[src/rtl/rr_voq_picker_if.sv]
// rr_voq_picker_if: bundle between the round-robin VOQ picker and the
// dequeue/crossbar scheduler.
//   voq_empty  : bit i=1 means VOQ i holds nothing
//   voq_mask   : bit i=1 means VOQ i may be picked
//   pick_valid : pick_idx carries a grant
//   pick_idx   : granted VOQ index
//   pick_ready : consumer takes the grant (valid & ready)
//   all_empty  : no VOQ is both non-empty and eligible
//   rr_ptr     : current highest-priority VOQ (status)
// master = picker side, slave = scheduler side.
interface rr_voq_picker_if #(
  parameter int NUM_VOQ = 4,
  parameter int IDX_W   = $clog2(NUM_VOQ)
);
  logic [NUM_VOQ-1:0] voq_empty;
  logic [NUM_VOQ-1:0] voq_mask;
  logic               pick_valid;
  logic [IDX_W-1:0]   pick_idx;
  logic               pick_ready;
  logic               all_empty;
  logic [IDX_W-1:0]   rr_ptr;

  modport master (
    input  voq_empty, voq_mask, pick_ready,
    output pick_valid, pick_idx, all_empty, rr_ptr
  );

  modport slave (
    output voq_empty, voq_mask, pick_ready,
    input  pick_valid, pick_idx, all_empty, rr_ptr
  );
endinterface

[src/rtl/rr_voq_picker.sv]
// rr_voq_picker: registered round-robin selector over NUM_VOQ virtual output
// queues. Searches for the first requesting VOQ starting at rr_ptr, presents
// it as a held grant until the consumer accepts, then inserts one bubble so
// voq_empty can reflect the dequeue. A VOQ may keep priority for up to
// MAX_BURST consecutive picks before the pointer rotates past it.
// Ports:
//   clk, reset_n : clock, asynchronous active-low reset
//   bus (master) : voq_empty/voq_mask/pick_ready in,
//                  pick_valid/pick_idx/all_empty/rr_ptr out
module rr_voq_picker #(
  parameter int NUM_VOQ   = 4,
  parameter int IDX_W     = $clog2(NUM_VOQ),
  parameter int MAX_BURST = 1,
  parameter int BURST_W   = $clog2(MAX_BURST+1)
) (
  input  logic               clk,
  input  logic               reset_n,
  rr_voq_picker_if.master    bus
);

  localparam logic [IDX_W:0]     NV_EXT     = (IDX_W+1)'(NUM_VOQ);
  localparam logic [IDX_W-1:0]   LAST_IDX   = IDX_W'(NUM_VOQ-1);
  localparam logic [BURST_W-1:0] BURST_LAST = BURST_W'(MAX_BURST-1);

  typedef enum logic [1:0] {S_IDLE, S_GRANT, S_GAP} state_t;

  state_t             r_state;
  logic               r_valid;
  logic [IDX_W-1:0]   r_idx;
  logic [IDX_W-1:0]   r_ptr;
  logic [BURST_W-1:0] r_burst;

  logic [NUM_VOQ-1:0] w_req;
  logic               w_any;
  logic [IDX_W-1:0]   w_sel;

  // Modular add for a non-power-of-2 ring: one extra bit, then subtract
  // NUM_VOQ once, since base and offset are both below NUM_VOQ.
  function automatic logic [IDX_W-1:0] f_wrap(input logic [IDX_W-1:0] base,
                                              input logic [IDX_W-1:0] off);
    logic [IDX_W:0] s;
    s = {1'b0, base} + {1'b0, off};
    if (s >= NV_EXT) s = s - NV_EXT;
    return s[IDX_W-1:0];
  endfunction

  assign w_req = ~bus.voq_empty & bus.voq_mask;
  assign w_any = |w_req;

  // Walk offsets from farthest to nearest so the nearest requester from
  // r_ptr is the last (winning) assignment.
  always_comb begin
    w_sel = '0;
    for (int k = NUM_VOQ-1; k >= 0; k--) begin
      if (w_req[f_wrap(r_ptr, IDX_W'(k))]) w_sel = f_wrap(r_ptr, IDX_W'(k));
    end
  end

  always_ff @(posedge clk or negedge reset_n) begin
    if (!reset_n) begin
      r_state <= S_IDLE;
      r_valid <= 1'b0;
      r_idx   <= '0;
      r_ptr   <= '0;
      r_burst <= '0;
    end else begin
      case (r_state)
        S_IDLE: begin
          if (w_any) begin
            r_idx   <= w_sel;
            r_valid <= 1'b1;
            r_state <= S_GRANT;
            // A different VOQ won: its burst starts from zero.
            if (w_sel != r_ptr) r_burst <= '0;
          end
        end
        S_GRANT: begin
          // Grant is held regardless of input changes until accepted.
          if (bus.pick_ready) begin
            r_valid <= 1'b0;
            r_state <= S_GAP;
            // r_burst never exceeds BURST_LAST, so != is the "more picks
            // left in this burst" test.
            if (r_burst != BURST_LAST) begin
              r_burst <= r_burst + 1'b1;
              r_ptr   <= r_idx;
            end else begin
              r_burst <= '0;
              r_ptr   <= (r_idx == LAST_IDX) ? '0 : r_idx + 1'b1;
            end
          end
        end
        S_GAP:   r_state <= S_IDLE;
        default: r_state <= S_IDLE;
      endcase
    end
  end

  assign bus.pick_valid = r_valid;
  assign bus.pick_idx   = r_idx;
  assign bus.rr_ptr     = r_ptr;
  assign bus.all_empty  = ~w_any;

endmodule
[src/flat_wrapper.sv]
// flat-port wrapper written by rule: the top's interface ports become plain ports
module rr_voq_picker_flat 
#(
  parameter int NUM_VOQ   = 4,
  parameter int IDX_W     = $clog2(NUM_VOQ),
  parameter int MAX_BURST = 1,
  parameter int BURST_W   = $clog2(MAX_BURST+1)
)
  (clk, reset_n, bus_voq_empty, bus_voq_mask, bus_pick_ready, bus_pick_valid, bus_pick_idx, bus_all_empty, bus_rr_ptr);
  rr_voq_picker_if #(.NUM_VOQ(NUM_VOQ), .IDX_W(IDX_W)) bus_i ();
  input  logic clk;
  input  logic reset_n;
  input wire logic [$bits(bus_i.voq_empty)-1:0] bus_voq_empty;
  input wire logic [$bits(bus_i.voq_mask)-1:0] bus_voq_mask;
  input wire logic [$bits(bus_i.pick_ready)-1:0] bus_pick_ready;
  output wire logic [$bits(bus_i.pick_valid)-1:0] bus_pick_valid;
  output wire logic [$bits(bus_i.pick_idx)-1:0] bus_pick_idx;
  output wire logic [$bits(bus_i.all_empty)-1:0] bus_all_empty;
  output wire logic [$bits(bus_i.rr_ptr)-1:0] bus_rr_ptr;
  assign bus_i.voq_empty = bus_voq_empty;
  assign bus_i.voq_mask = bus_voq_mask;
  assign bus_i.pick_ready = bus_pick_ready;
  assign bus_pick_valid = bus_i.pick_valid;
  assign bus_pick_idx = bus_i.pick_idx;
  assign bus_all_empty = bus_i.all_empty;
  assign bus_rr_ptr = bus_i.rr_ptr;
  rr_voq_picker #(.NUM_VOQ(NUM_VOQ), .IDX_W(IDX_W), .MAX_BURST(MAX_BURST), .BURST_W(BURST_W)) u_core (.clk(clk), .reset_n(reset_n), .bus(bus_i));
endmodule
[config.mk]
export PLATFORM = asap7
export DESIGN_NAME = rr_voq_picker_flat
export DESIGN_NICKNAME = d
export VERILOG_FILES = /design/src/rtl/rr_voq_picker_if.sv /design/src/rtl/rr_voq_picker.sv /design/src/flat_wrapper.sv
export SDC_FILE = /design/constraint.sdc
export NUM_CORES = 1
export LEC_CHECK = 0
export ABC_AREA = 1
export BUFFER_PORTS_ARGS = -buffer_cell BUFx2_ASAP7_75t_R
export CAP_MARGIN = 25
export CORE_MARGIN = 1.5
export CORE_UTILIZATION = 55
export CORNER = BC
export CTS_CLUSTER_DIAMETER = 25
export DETAILED_ROUTE_END_ITERATION = 6
export PLACE_DENSITY_LB_ADDON = 0.2
export SYNTH_ARGS = -nofsm -noshare
export SYNTH_HDL_FRONTEND = slang
export SYNTH_SLANG_ARGS = --single-unit
[constraint.sdc]
# times in ps, capacitances in fF
create_clock -name clk -period 320 [get_ports clk]
set_input_delay 48 -clock clk [delete_from_list [all_inputs] [get_ports clk]]
set_output_delay 48 -clock clk [all_outputs]
set_load 2 [all_outputs]
# Word-level counts from Yosys, hierarchy flattened
# Index checks and enable logic that the tools add are counted.
[totals]
reg_bits = 8
inputBits = 11
out_inout_bits = 6
elab_cells = 68
[op_classes]
add_sub_neg = 9
n_lt_le_gt_ge = 8
eq_ne = 6
mux = 29
bitwise = 3
n_reduce_logical = 8
[ops]
columns = ["operator", "n"]
rows = [
  ["$mux W2", 12],
  ["$lt A2 B3 Y1 const B", 4],
  ["$mux W1", 10],
  ["$ge A3 B3 Y1 const B", 3],
  ["$bmux W1 S2", 4],
  ["$sub A2 B1 Y2 const B", 4],
  ["$add A2 B2 Y3 const B", 2],
  ["$reduce_and A2 Y1", 3],
  ["$and A4 B4 Y4", 1],
  ["$ne A2 B1 Y1 const B", 2],
  ["$not A4 Y4", 1],
  ["$pmux W1 S2", 2],
  ["$pmux W2 S2", 1],
  ["$reduce_and A4 Y1", 1],
  ["$reduce_or A4 Y1", 1],
  ["$add A2 B1 Y3 const B", 1],
  ["$ge A2 B3 Y1 const B", 1],
  ["$reduce_and A3 Y1", 1],
  ["$add A2 B1 Y2 const B", 1],
  ["$eq A2 B1 Y1 const B", 1],
  ["$eq A2 B2 Y1 const B", 1],
  ["$logic_not A2 Y1", 1],
  ["$ne A2 B2 Y1", 1],
  ["$ne A2 B2 Y1 const B", 1],
  ["other kinds (3)", 3],
]

# Longest topological paths before layout
# Gate-level depths: netlist of the first run.
[depth]
ltp_word = 13
mapped_depth = 9
depth_no_buf = 8

# Worst setup path before layout of the first run
# No wires, ideal clock.
[synth_timing]
path_kind = "register -> register"
from = "register u_core.r_ptr[0] (netlist: u_core.bus.rr_ptr[0])"
to = "register u_core.r_idx[0] (netlist: u_core.bus.pick_idx[0])"
setup_ps = 14.9
t_arrival_ps = 149.8
required_time_ps = 305.1
path_slack_ps = 155.2
path_stages_with_launch = 10
period_less_slack_ps = 164.8
path_cell_list = "DFFASRHQNx1 BUFx12f INVx11 OAI21x1 AND2x4 NAND2x2 OAI21x1 AOI21x1 NAND2x1 AOI21x1"
[synth_between]
elab_chain_len = 9
[synth_rtl]
columns = ["item", "line", "rtl"]
rows = [
  ["from (decl)", "rr_voq_picker.sv:30", "logic [IDX_W-1:0] r_ptr;"],
  ["from (signal assigned)", "rr_voq_picker.sv:86", "r_ptr <= r_idx;"],
  ["from (signal assigned)", "rr_voq_picker.sv:89", "r_ptr <= (r_idx == LAST_IDX) ? '0 : r_idx + 1'b1;"],
  ["$add A2 B2 Y3", "rr_voq_picker.sv:42", "s = {1'b0, base} + {1'b0, off};"],
  ["$ge A3 B3 Y1 / $sub A2 B1 Y2 (equally long branches)", "rr_voq_picker.sv:43", "if (s >= NV_EXT) s = s - NV_EXT;"],
  ["$mux W2", "rr_voq_picker.sv:43", ""],
  ["$bmux W1 S2", "rr_voq_picker.sv:55", "if (w_req[f_wrap(r_ptr, IDX_W'(k))]) w_sel = f_wrap(r_ptr, IDX_W'(k));"],
  ["$mux W1 (not written as such)", "rr_voq_picker.sv:55", ""],
  ["$mux W2 (3 in a row)", "rr_voq_picker.sv:55", ""],
  ["$mux W2 (*)", "rr_voq_picker.sv:55", ""],
  ["to (signal assigned)", "rr_voq_picker.sv:70", "r_idx <= w_sel;"],
  ["to (decl)", "rr_voq_picker.sv:29", "logic [IDX_W-1:0] r_idx;"],
]
# Mark *: on every way between the ends. The rest lies on a longest branch, timed or not. The select of a mux whose other input is x is not followed.
# A chain may end at the register's enable or synchronous reset.

# Worst setup path in the final report of the first run
# Same ends and word-level chain as after synthesis.

==> results of run 1 <==
path summary, 6_finish.rpt:
kind | to | slack, ps | depth (start not counted)
min reg2reg | u_core.bus.pick_valid$_DFFE_PN0P_ | 39 | 1
min | u_core.bus.pick_idx[0]$_DFFE_PN0P_ | 16 | 1
max | u_core.bus.pick_idx[0]$_DFFE_PN0P_ | 111 | 8
max in group asynchronous | u_core.r_state[0]$_DFFE_PN0P_ | 292 | 1
max reg2reg | u_core.bus.pick_idx[0]$_DFFE_PN0P_ | 111 | 8
min in group clk | u_core.r_state[0]$_DFFE_PN0P_ | 28 | 2
per-layer routing:
metal | track usage, % | wire [um] | up-vias
M1 | - | - | 295
M2 | 8.174 | 63 | 386
M3 | 8.476 | 84 | 42
M4 | 2.243 | 15 | 13
M5 | 1.690 | 10 | 0
M6 | 0 | 0 | 0
M7 | 0 | 0 | -
cell families (layout without fill, tap and decap cells):
logic type | after synthesis | after routing | share of synthesized area (%)
AO/OA/AOI/OAI | 23 | 23 | 23.44
other | 1 | 7 | 0.4065
AND/OR/NAND/NOR | 30 | 30 | 32.79
flip-flops | 7 | 7 | 24.66
XOR/XNOR | 3 | 3 | 4.607
buffers and inverters | 19 | 36 | 14.09
stage by stage:
step | hold slack, ps | std cells | setup slack (ps) | total power (W)
6_report | 15.58 | 136 | 110.7 | 0.0003378
5_1_grt | 14.99 | 136 | 103.0 | 0.0003522
4_1_cts | 15.82 | 136 | 110.6 | 0.0003397
3_5_place_dp | 39.00 | 132 | 112.0 | 0.0003119
3_3_place_gp | 38.11 | 132 | 115.6 | 0.0003091
2_1_floorplan | 31.10 | 89 | 155.2 | 0.0003039
layout make-up:
class | count | area, um2
Multi-Input combinational cell | 56 | 6.546
Fill cell | 103 | 5.016
Sequential cell | 7 | 2.654
Timing Repair Buffer | 16 | 1.166
Tap cell | 30 | 0.8748
Inverter | 16 | 0.8602
Tie cell | 7 | 0.3062
Clock buffer | 4 | 0.2916
placed cells by master (no fill, tap or decap):
cell          n
INVx11        1
AO21x2        1
TIEHIx1       7
NAND3x2       2
OR2x2         3
AND4x2        1
AND2x2        3
AND3x1        1
NOR3x1        1
XOR2x2        2
XNOR2x1       1
NAND3x1       3
AND2x4        1
AOI21x1       8
NAND2x2       2
OAI21x1       9
AO21x1        5
NOR2x1        8
NAND2x1       5
INVx1        14
DFFASRHQNx1   7
BUFx2        20
INVx2         1
state kept, by name, indices dropped and copies added (netlist names):
| name | flops |
|---|---|
| u_core.r_state | 2 |
| u_core.bus.pick_idx | 2 |
| u_core.bus.pick_valid | 1 |
| u_core.bus.rr_ptr | 2 |
power groups by stage:
stage | sequential (W) | combinational [W] | clock, W
floorplan | 0.0000715 | 0.000232 | 0
global placement | 0.0000920 | 0.000217 | 0
detailed placement | 0.0000925 | 0.000219 | 0
CTS | 0.0000919 | 0.000220 | 0.0000282
global route | 0.0000932 | 0.000229 | 0.0000301
finish | 0.0000918 | 0.000218 | 0.0000280
critical path, delay by kind of cell, from the launching register on:
| family | cells | cell delay, ps |
|---|---|---|
| and+or+nand+nor | 3 | 35 |
| AOI/OAI and AO/OA | 4 | 53 |
| DFF | 1 | 86 |
| buffers and inverters | 1 | 20 |
==> results.sh, run 1 <==
export IMPL_io_pins=17
export IMPL_track_usage_pct=4.226
export IMPL_numCtsBuffers=3
export IMPL_grt_max_degree=9
export IMPL_antenna_cells=0
export IMPL_vias=736
export IMPL_drtIter0Drc=8
export IMPL_stdcell_area_um2=12.70
export IMPL_fin_skew_ps=1.447
export IMPL_holdBufCountCts=0
export IMPL_gp_congestion=0.4911
export IMPL_drive_gt1_share_pct=34.91
export IMPL_htree_levels=1
export IMPL_relSlewSlack_pct=65.00
export IMPL_p_comb_share_pct=64.5
export IMPL_die_area_um2=55.10
export IMPL_ir_drop_mv=7.287
export IMPL_routed_wl_um=174
export IMPL_grt_pass1_vias=759
export IMPL_placed_area_um2=12.41
export IMPL_io_buffers=16
export IMPL_grt_setup_unrepaired="no"
export IMPL_setup_violations=0
export IMPL_critical_path_required_ps=333
export IMPL_synthTopCellsByArea="DFFASRHQNx1 25%, OAI21x1 9.8%, AOI21x1 8.7%"
export IMPL_synth_cell_types=25
export IMPL_slowest_stage="DFFASRHQNx1"
export IMPL_tns_ps=0
export IMPL_hold_viol_final=0
export IMPL_setup_worst_path_start="u_core.bus.rr_ptr[0]$_DFFE_PN0P_"
export IMPL_postCtsSetupRepairBufs=0
export IMPL_grt_pass1_wl_um=317
export IMPL_syn_cell_area_um2=10.76
export IMPL_netSwitchingFraction_pct=48.41
export IMPL_drt_pass1_iter_count=2
export IMPL_grt_remaining_overflow=0
export IMPL_r2r_start="u_core.bus.rr_ptr[0]$_DFFE_PN0P_"
export IMPL_yosysTopAreaCell="DFFASRHQNx1"
export IMPL_critPathKind="reg2reg"
export IMPL_syn_area_per_cell_um2=0.1296
export IMPL_cts_root_buf="BUFx2"
export IMPL_maxCapViolCount=0
export IMPL_pwr_share_clk_pct=8.3
export IMPL_drc=0
export IMPL_ys_async_sr_fraction_pct=100.0
export IMPL_path_clk_slew_ps=11
export IMPL_fin_nets=118
export IMPL_max_freq_mhz=4778
export IMPL_via_per_inst=5.412
export IMPL_synth_top_flop_cell="DFFASRHQNx1"
export IMPL_drt_wirelength_per_cell_um=1.279
export IMPL_die_w_um=7.423
export IMPL_worstPathCellList="INVx11, OAI21x1, AND2x4, NAND2x2, OAI21x1, AOI21x1, NAND2x1, AOI21x1"
export IMPL_endpoint_kind="register"
export IMPL_p_switching_w=0.0001635
export IMPL_postSynthCellCount=83
export IMPL_final_core_util_pct=71.69
export IMPL_cts_resized=0
export IMPL_power_density_nw_per_um2=26600
export IMPL_worst_setup_path_start_kind="register"
export IMPL_synth_most_common_cell="INVx1"
export IMPL_dp_hpwl_um=159.6
export IMPL_p_int_w=0.0001743
export IMPL_status="completed"
export IMPL_drtAntennaViolNets=0
export IMPL_worstPathArrival_ps=223
export IMPL_synthTopCellsByCount="14 x INVx1, 9 x OAI21x1, 8 x AOI21x1, 8 x NOR2x1, 7 x DFFASRHQNx1"
export IMPL_initial_core_util_pct=60.74
export IMPL_period_share_pct=65.41
export IMPL_leakage_nw=6.648
export IMPL_clockBufferDepth=2
export IMPL_ys_seq_elements=7
export IMPL_worstPathMaxFanout=8
export IMPL_maxSlewViolCount=0
export IMPL_design_core_area_um2=17.71
export IMPL_ys_warn_count=1
export IMPL_hp_class="in2async"
export IMPL_tightest_slew_ps=112.0
export IMPL_yosys_area_top_type_share_pct=24.66
export IMPL_fp_dieH_um=7.423
export IMPL_critPathMaxStageDelay_ps=86
export IMPL_yosysSeqAreaShare_pct=24.66
export IMPL_insertion_delay_ps=27
export IMPL_area_delta_synth_final_pct=18.02
export IMPL_clock_sinks=7
export IMPL_cts_tree="built"
export IMPL_min_period_ps=209.3
export IMPL_rows=15
export IMPL_p_seq_share_pct=27.2
Power figures use the tool's default switching activity.
==> inputs of run 2 (changes only) <==
Settings changed: CORE_UTILIZATION 55 to 49.
Clock period 320 ps to 180 ps, I/O delays scaled along.
==> results.sh, run 2 (same netlist as run 1, synthesis figures left out) <==
export IMPL_cts_tree="built"
export IMPL_cpLargestDelayFamily="compound AO/OA/AOI/OAI gates"
export IMPL_worstPathMaxFanout=8
export IMPL_antenna_cells=0
export IMPL_die_w_um=7.686
export IMPL_cts_root_buf="BUFx2"
export IMPL_worst_setup_path_start_kind="register"
export IMPL_die_area_um2=59.07
export IMPL_critical_path_required_ps=194
export IMPL_endpoint_kind="register"
export IMPL_clock_sinks=7
export IMPL_clockBufferDepth=2
export IMPL_setup_violations=0
export IMPL_maxSlewViolCount=0
export IMPL_insertion_delay_ps=27
export IMPL_rows=16
export IMPL_drt_pass1_iter_count=2
export IMPL_wl_m3_um=77
export IMPL_initial_core_util_pct=53.63
export IMPL_grt_pass1_wl_um=311
export IMPL_dp_hpwl_um=158.2
export IMPL_grt_max_degree=9
export IMPL_power_density_nw_per_um2=47050
export IMPL_grt_pass1_vias=734
export IMPL_io_pins=17
export IMPL_tns_ps=0
export IMPL_maxCapViolCount=0
export IMPL_vias=736
export IMPL_critPathBufInv=2
export IMPL_numCtsBuffers=3
export IMPL_final_common_cell="BUFx2"
export IMPL_path_clk_slew_ps=11
export IMPL_drt_wirelength_per_cell_um=1.210
export IMPL_leakage_nw=7.062
export IMPL_period_share_pct=94.70
export IMPL_hp_class="in2reg"
export IMPL_status="completed"
export IMPL_cts_resized=0
export IMPL_critPathKind="reg2reg"
export IMPL_drive_gt1_share_pct=37.84
export IMPL_drtIter0Drc=20
export IMPL_drc=0
export IMPL_max_freq_mhz=5867
export IMPL_most_common_layout_cells="21 x BUFx2, 14 x INVx1, 9 x OAI21x1, 8 x NOR2x1, 8 x AOI21x1"
export IMPL_grt_remaining_overflow=0
export IMPL_worstPathCellList="BUFx6f, INVx11, OAI21x1, AND2x4, NAND2x2, OAI21x1, AOI21x1, NAND2x1, AOI21x1"
export IMPL_fin_skew_ps=1.137
export IMPL_stdcell_count=143
export IMPL_hold_viol_final=0
export IMPL_htree_levels=1
export IMPL_io_buffers=16
export IMPL_ir_drop_mv=13.99
export IMPL_grt_setup_unrepaired="no"
export IMPL_area_delta_synth_final_pct=23.04
export IMPL_design_core_area_um2=20.06
export IMPL_gp_congestion=0.4792
export IMPL_fp_dieH_um=7.686
export IMPL_track_usage_pct=4.000
export IMPL_fin_nets=123
export IMPL_m2Wirelength_um=68
export IMPL_tightest_slew_ps=44.59
export IMPL_critPathMaxStageDelay_ps=42
export IMPL_via_per_inst=5.147
export IMPL_wl_m4_um=12
export IMPL_slowest_stage="DFFASRHQNx1"
export IMPL_min_period_ps=170.5
export IMPL_dp_cells=137
export IMPL_routed_wl_um=173
export IMPL_drtAntennaViolNets=0
export IMPL_worstPathArrival_ps=184
export IMPL_relSlewSlack_pct=86.07
run 2: final cells by class:
| cell class | count | area (um2) |
|---|---|---|
| fill | 116 | 6.823 |
| multi-input combinational | 56 | 6.546 |
| sequential | 7 | 2.654 |
| timing repair buffer | 21 | 1.648 |
| tap | 32 | 0.9331 |
| inverter | 16 | 0.8602 |
| tie | 7 | 0.3062 |
| clock buffer | 4 | 0.2916 |
run 2: per-layer routing:
layer | vias to the layer above | global-route usage, % | share of wire, %
M1 | 307 | - | -
M2 | 385 | 8.525 | 39
M3 | 33 | 7.105 | 45
M4 | 11 | 1.694 | 6.9
M5 | 0 | 2.367 | 8.7
M6 | 0 | 0 | 0
M7 | - | 0 | 0
run 2: repair_timing:
| action | 4_1_cts | 5_1_grt |
|---|---|---|
| hold endpoints to repair | 7 | 0 |
| setup buffers | 0 | 1 |
| setup endpoints to repair | 0 | 1 |
| hold buffers | 1 | 0 |
run 2: final timing paths:
path	from	end	slack [ps]	depth (start not counted)
setup reg to reg	u_core.bus.rr_ptr[0]$_DFFE_PN0P_	u_core.bus.pick_idx[0]$_DFFE_PN0P_	10	9
min in group asynchronous	reset_n	u_core.bus.pick_idx[1]$_DFFE_PN0P_	6	2
hold reg to reg	u_core.bus.pick_valid$_DFFE_PN0P_	u_core.bus.pick_valid$_DFFE_PN0P_	39	1
setup / recovery	u_core.bus.rr_ptr[0]$_DFFE_PN0P_	u_core.bus.pick_idx[0]$_DFFE_PN0P_	10	9
max in group asynchronous	reset_n	u_core.r_state[1]$_DFFE_PN0P_	162	2
hold / removal	bus_pick_ready	u_core.r_state[0]$_DFFE_PN0P_	6	2
run 2: metrics by stage:
step	worst slack (ps)	hold WS, ps	power [W]	cell area [um2]	util [%]
detailed placement	11.74	32.29	0.0005708	12.79	63.74
CTS	4.156	5.546	0.0006220	13.15	65.55
global placement	14.93	32.28	0.0005682	12.79	63.74
floorplan	15.25	10.10	0.0005403	11.02	-
global route	2.917	4.649	0.0006496	13.24	65.99
finish	9.549	5.872	0.0006229	13.24	65.99
run 2: where the power goes:
part / internal (W) / switching, W / leakage (nW) / total [W]
logic: 0.000200 / 0.000246 / 6.08 / 0.000446
registers: 0.0000971 / 0.0000284 / 0.811 / 0.000126
clock network: 0.0000292 / 0.0000217 / 0.174 / 0.0000509
==> inputs of run 3 (changes only) <==
==> constraint.sdc (replaced) <==
# times in ps, capacitances in fF
create_clock -name clk -period 180 [get_ports clk]
set_input_delay 18 -clock clk [delete_from_list [all_inputs] [get_ports clk]]
set_output_delay 18 -clock clk [all_outputs]
set_load 2 [all_outputs]
==> results.sh, run 3 (same netlist as run 1, synthesis figures left out) <==
export IMPL_hold_viol_final=0
export IMPL_worstPathArrival_ps=185
export IMPL_cts_root_buf="BUFx2"
export IMPL_grt_pass1_wl_um=314
export IMPL_cts_tree="built"
export IMPL_ir_drop_mv=13.47
export IMPL_most_common_layout_cells="23 x BUFx2, 14 x INVx1, 9 x OAI21x1, 8 x NOR2x1, 8 x AOI21x1"
export IMPL_period_share_pct=95.25
export IMPL_grt_max_degree=9
export IMPL_worst_setup_path_start_kind="register"
export IMPL_antenna_cells=0
export IMPL_place_ws_ps=11.74
export IMPL_io_pins=17
export IMPL_die_area_um2=59.07
export IMPL_grt_setup_unrepaired="no"
export IMPL_worstPathMaxFanout=8
export IMPL_drt_wirelength_per_cell_um=1.208
export IMPL_insertion_delay_ps=27
export IMPL_io_buffers=16
export IMPL_stdcell_area_um2=13.30
export IMPL_routed_wl_um=174
export IMPL_fin_nets=124
export IMPL_critPathKind="reg2reg"
export IMPL_fp_dieH_um=7.686
export IMPL_numCtsBuffers=3
export IMPL_relSlewSlack_pct=86.07
export IMPL_critPathMaxStageDelay_ps=42
export IMPL_track_usage_pct=4.036
export IMPL_vias=736
export IMPL_clockBufferDepth=2
export IMPL_hp_class="in2reg"
export IMPL_tns_ps=0
export IMPL_tightest_slew_ps=44.59
export IMPL_postCtsSetupRepairBufs=0
export IMPL_grt_pass1_vias=744
export IMPL_min_period_ps=171.4
export IMPL_leakage_nw=7.075
export IMPL_initial_core_util_pct=53.63
export IMPL_fin_skew_ps=1.110
export IMPL_die_w_um=7.686
export IMPL_endpoint_kind="register"
export IMPL_fillerInstances=113
export IMPL_slowest_stage="DFFASRHQNx1"
export IMPL_design_core_area_um2=20.06
export IMPL_final_core_util_pct=66.28
export IMPL_dp_hpwl_um=158.2
export IMPL_power_density_nw_per_um2=46470
export IMPL_gp_congestion=0.4792
export IMPL_drt_pass1_iter_count=2
export IMPL_setup_violations=0
export IMPL_area_delta_synth_final_pct=23.58
export IMPL_placed_area_um2=12.79
export IMPL_max_freq_mhz=5833
export IMPL_drtIter0Drc=16
export IMPL_drive_gt1_share_pct=38.39
export IMPL_rows=16
export IMPL_grt_remaining_overflow=0
export IMPL_status="completed"
export IMPL_hold_ws_ps=8.263
export IMPL_final_common_cell="BUFx2"
export IMPL_maxSlewViolCount=0
export IMPL_fin_ws_ps=8.557
export IMPL_path_clk_slew_ps=11
export IMPL_via_per_inst=5.111
export IMPL_clock_sinks=7
export IMPL_critical_path_required_ps=193
export IMPL_drtAntennaViolNets=0
export IMPL_maxCapViolCount=0
export IMPL_worstPathCellList="BUFx6f, INVx11, OAI21x1, AND2x4, NAND2x2, OAI21x1, AOI21x1, NAND2x1, AOI21x1"
export IMPL_drc=0
export IMPL_htree_levels=1
run 3: worst paths after layout:
kind / to / slack (ps) / start / cells after the start
setup / recovery: u_core.bus.pick_idx[0]$_DFFE_PN0P_ / 9 / u_core.bus.rr_ptr[0]$_DFFE_PN0P_ / 9
hold / removal: u_core.r_state[0]$_DFFE_PN0P_ / 8 / bus_pick_ready / 3
setup reg to reg: u_core.bus.pick_idx[0]$_DFFE_PN0P_ / 9 / u_core.bus.rr_ptr[0]$_DFFE_PN0P_ / 9
hold reg to reg: u_core.bus.pick_valid$_DFFE_PN0P_ / 39 / u_core.bus.pick_valid$_DFFE_PN0P_ / 1
max in group asynchronous: u_core.r_state[1]$_DFFE_PN0P_ / 159 / reset_n / 3
min in group asynchronous: u_core.bus.rr_ptr[1]$_DFFE_PN0P_ / 9 / reset_n / 3
run 3: cell type report:
| type | instances | area (um2) | area share, % |
|---|---|---|---|
| Tie cell | 7 | 0.3062 | 2.303 |
| Inverter | 16 | 0.8602 | 6.469 |
| Sequential cell | 7 | 2.654 | 19.96 |
| Multi-Input combinational cell | 56 | 6.546 | 49.23 |
| Clock buffer | 4 | 0.2916 | 2.193 |
| Timing Repair Buffer | 22 | 1.706 | 12.83 |
| Tap cell | 32 | 0.9331 | 7.018 |
run 3: layer usage:
| metal | GRT usage (%) | vias to the layer above | routed length [um] |
|---|---|---|---|
| M6 | 0 | 0 | 0 |
| M4 | 1.764 | 11 | 14 |
| M1 | - | 308 | - |
| M2 | 8.644 | 380 | 68 |
| M7 | 0 | - | 0 |
| M5 | 2.367 | 0 | 15 |
| M3 | 7.105 | 37 | 77 |
run 3: worst max-delay path: cells and delay by family, from the launching register on:
| family | cells | cell delay (ps) |
|---|---|---|
| flip-flops | 1 | 42 |
| AND/OR/NAND/NOR | 3 | 34 |
| buffers and inverters | 2 | 32 |
| AO/OA/AOI/OAI | 4 | 46 |
run 3: stage by stage:
step / power [W] / cells
2_1_floorplan: 0.0005403 / 89
3_3_place_gp: 0.0005682 / 137
3_5_place_dp: 0.0005708 / 137
4_1_cts: 0.0006229 / 144
5_1_grt: 0.0006448 / 144
6_report: 0.0006179 / 144
run 3: repair_timing:
| action | 4_1_cts | 5_1_grt |
|---|---|---|
| hold endpoints to repair | 8 | 0 |
| hold buffers | 3 | 0 |
| resized for setup | 0 | 0 |
run 3: power breakdown:
| group | switching [W] | total, W | internal, W | leakage (nW) |
|---|---|---|---|---|
| Clock | 0.0000216 | 0.0000508 | 0.0000292 | 0.174 |
| Sequential | 0.0000323 | 0.000129 | 0.0000971 | 0.811 |
| Combinational | 0.000242 | 0.000438 | 0.000196 | 6.09 |
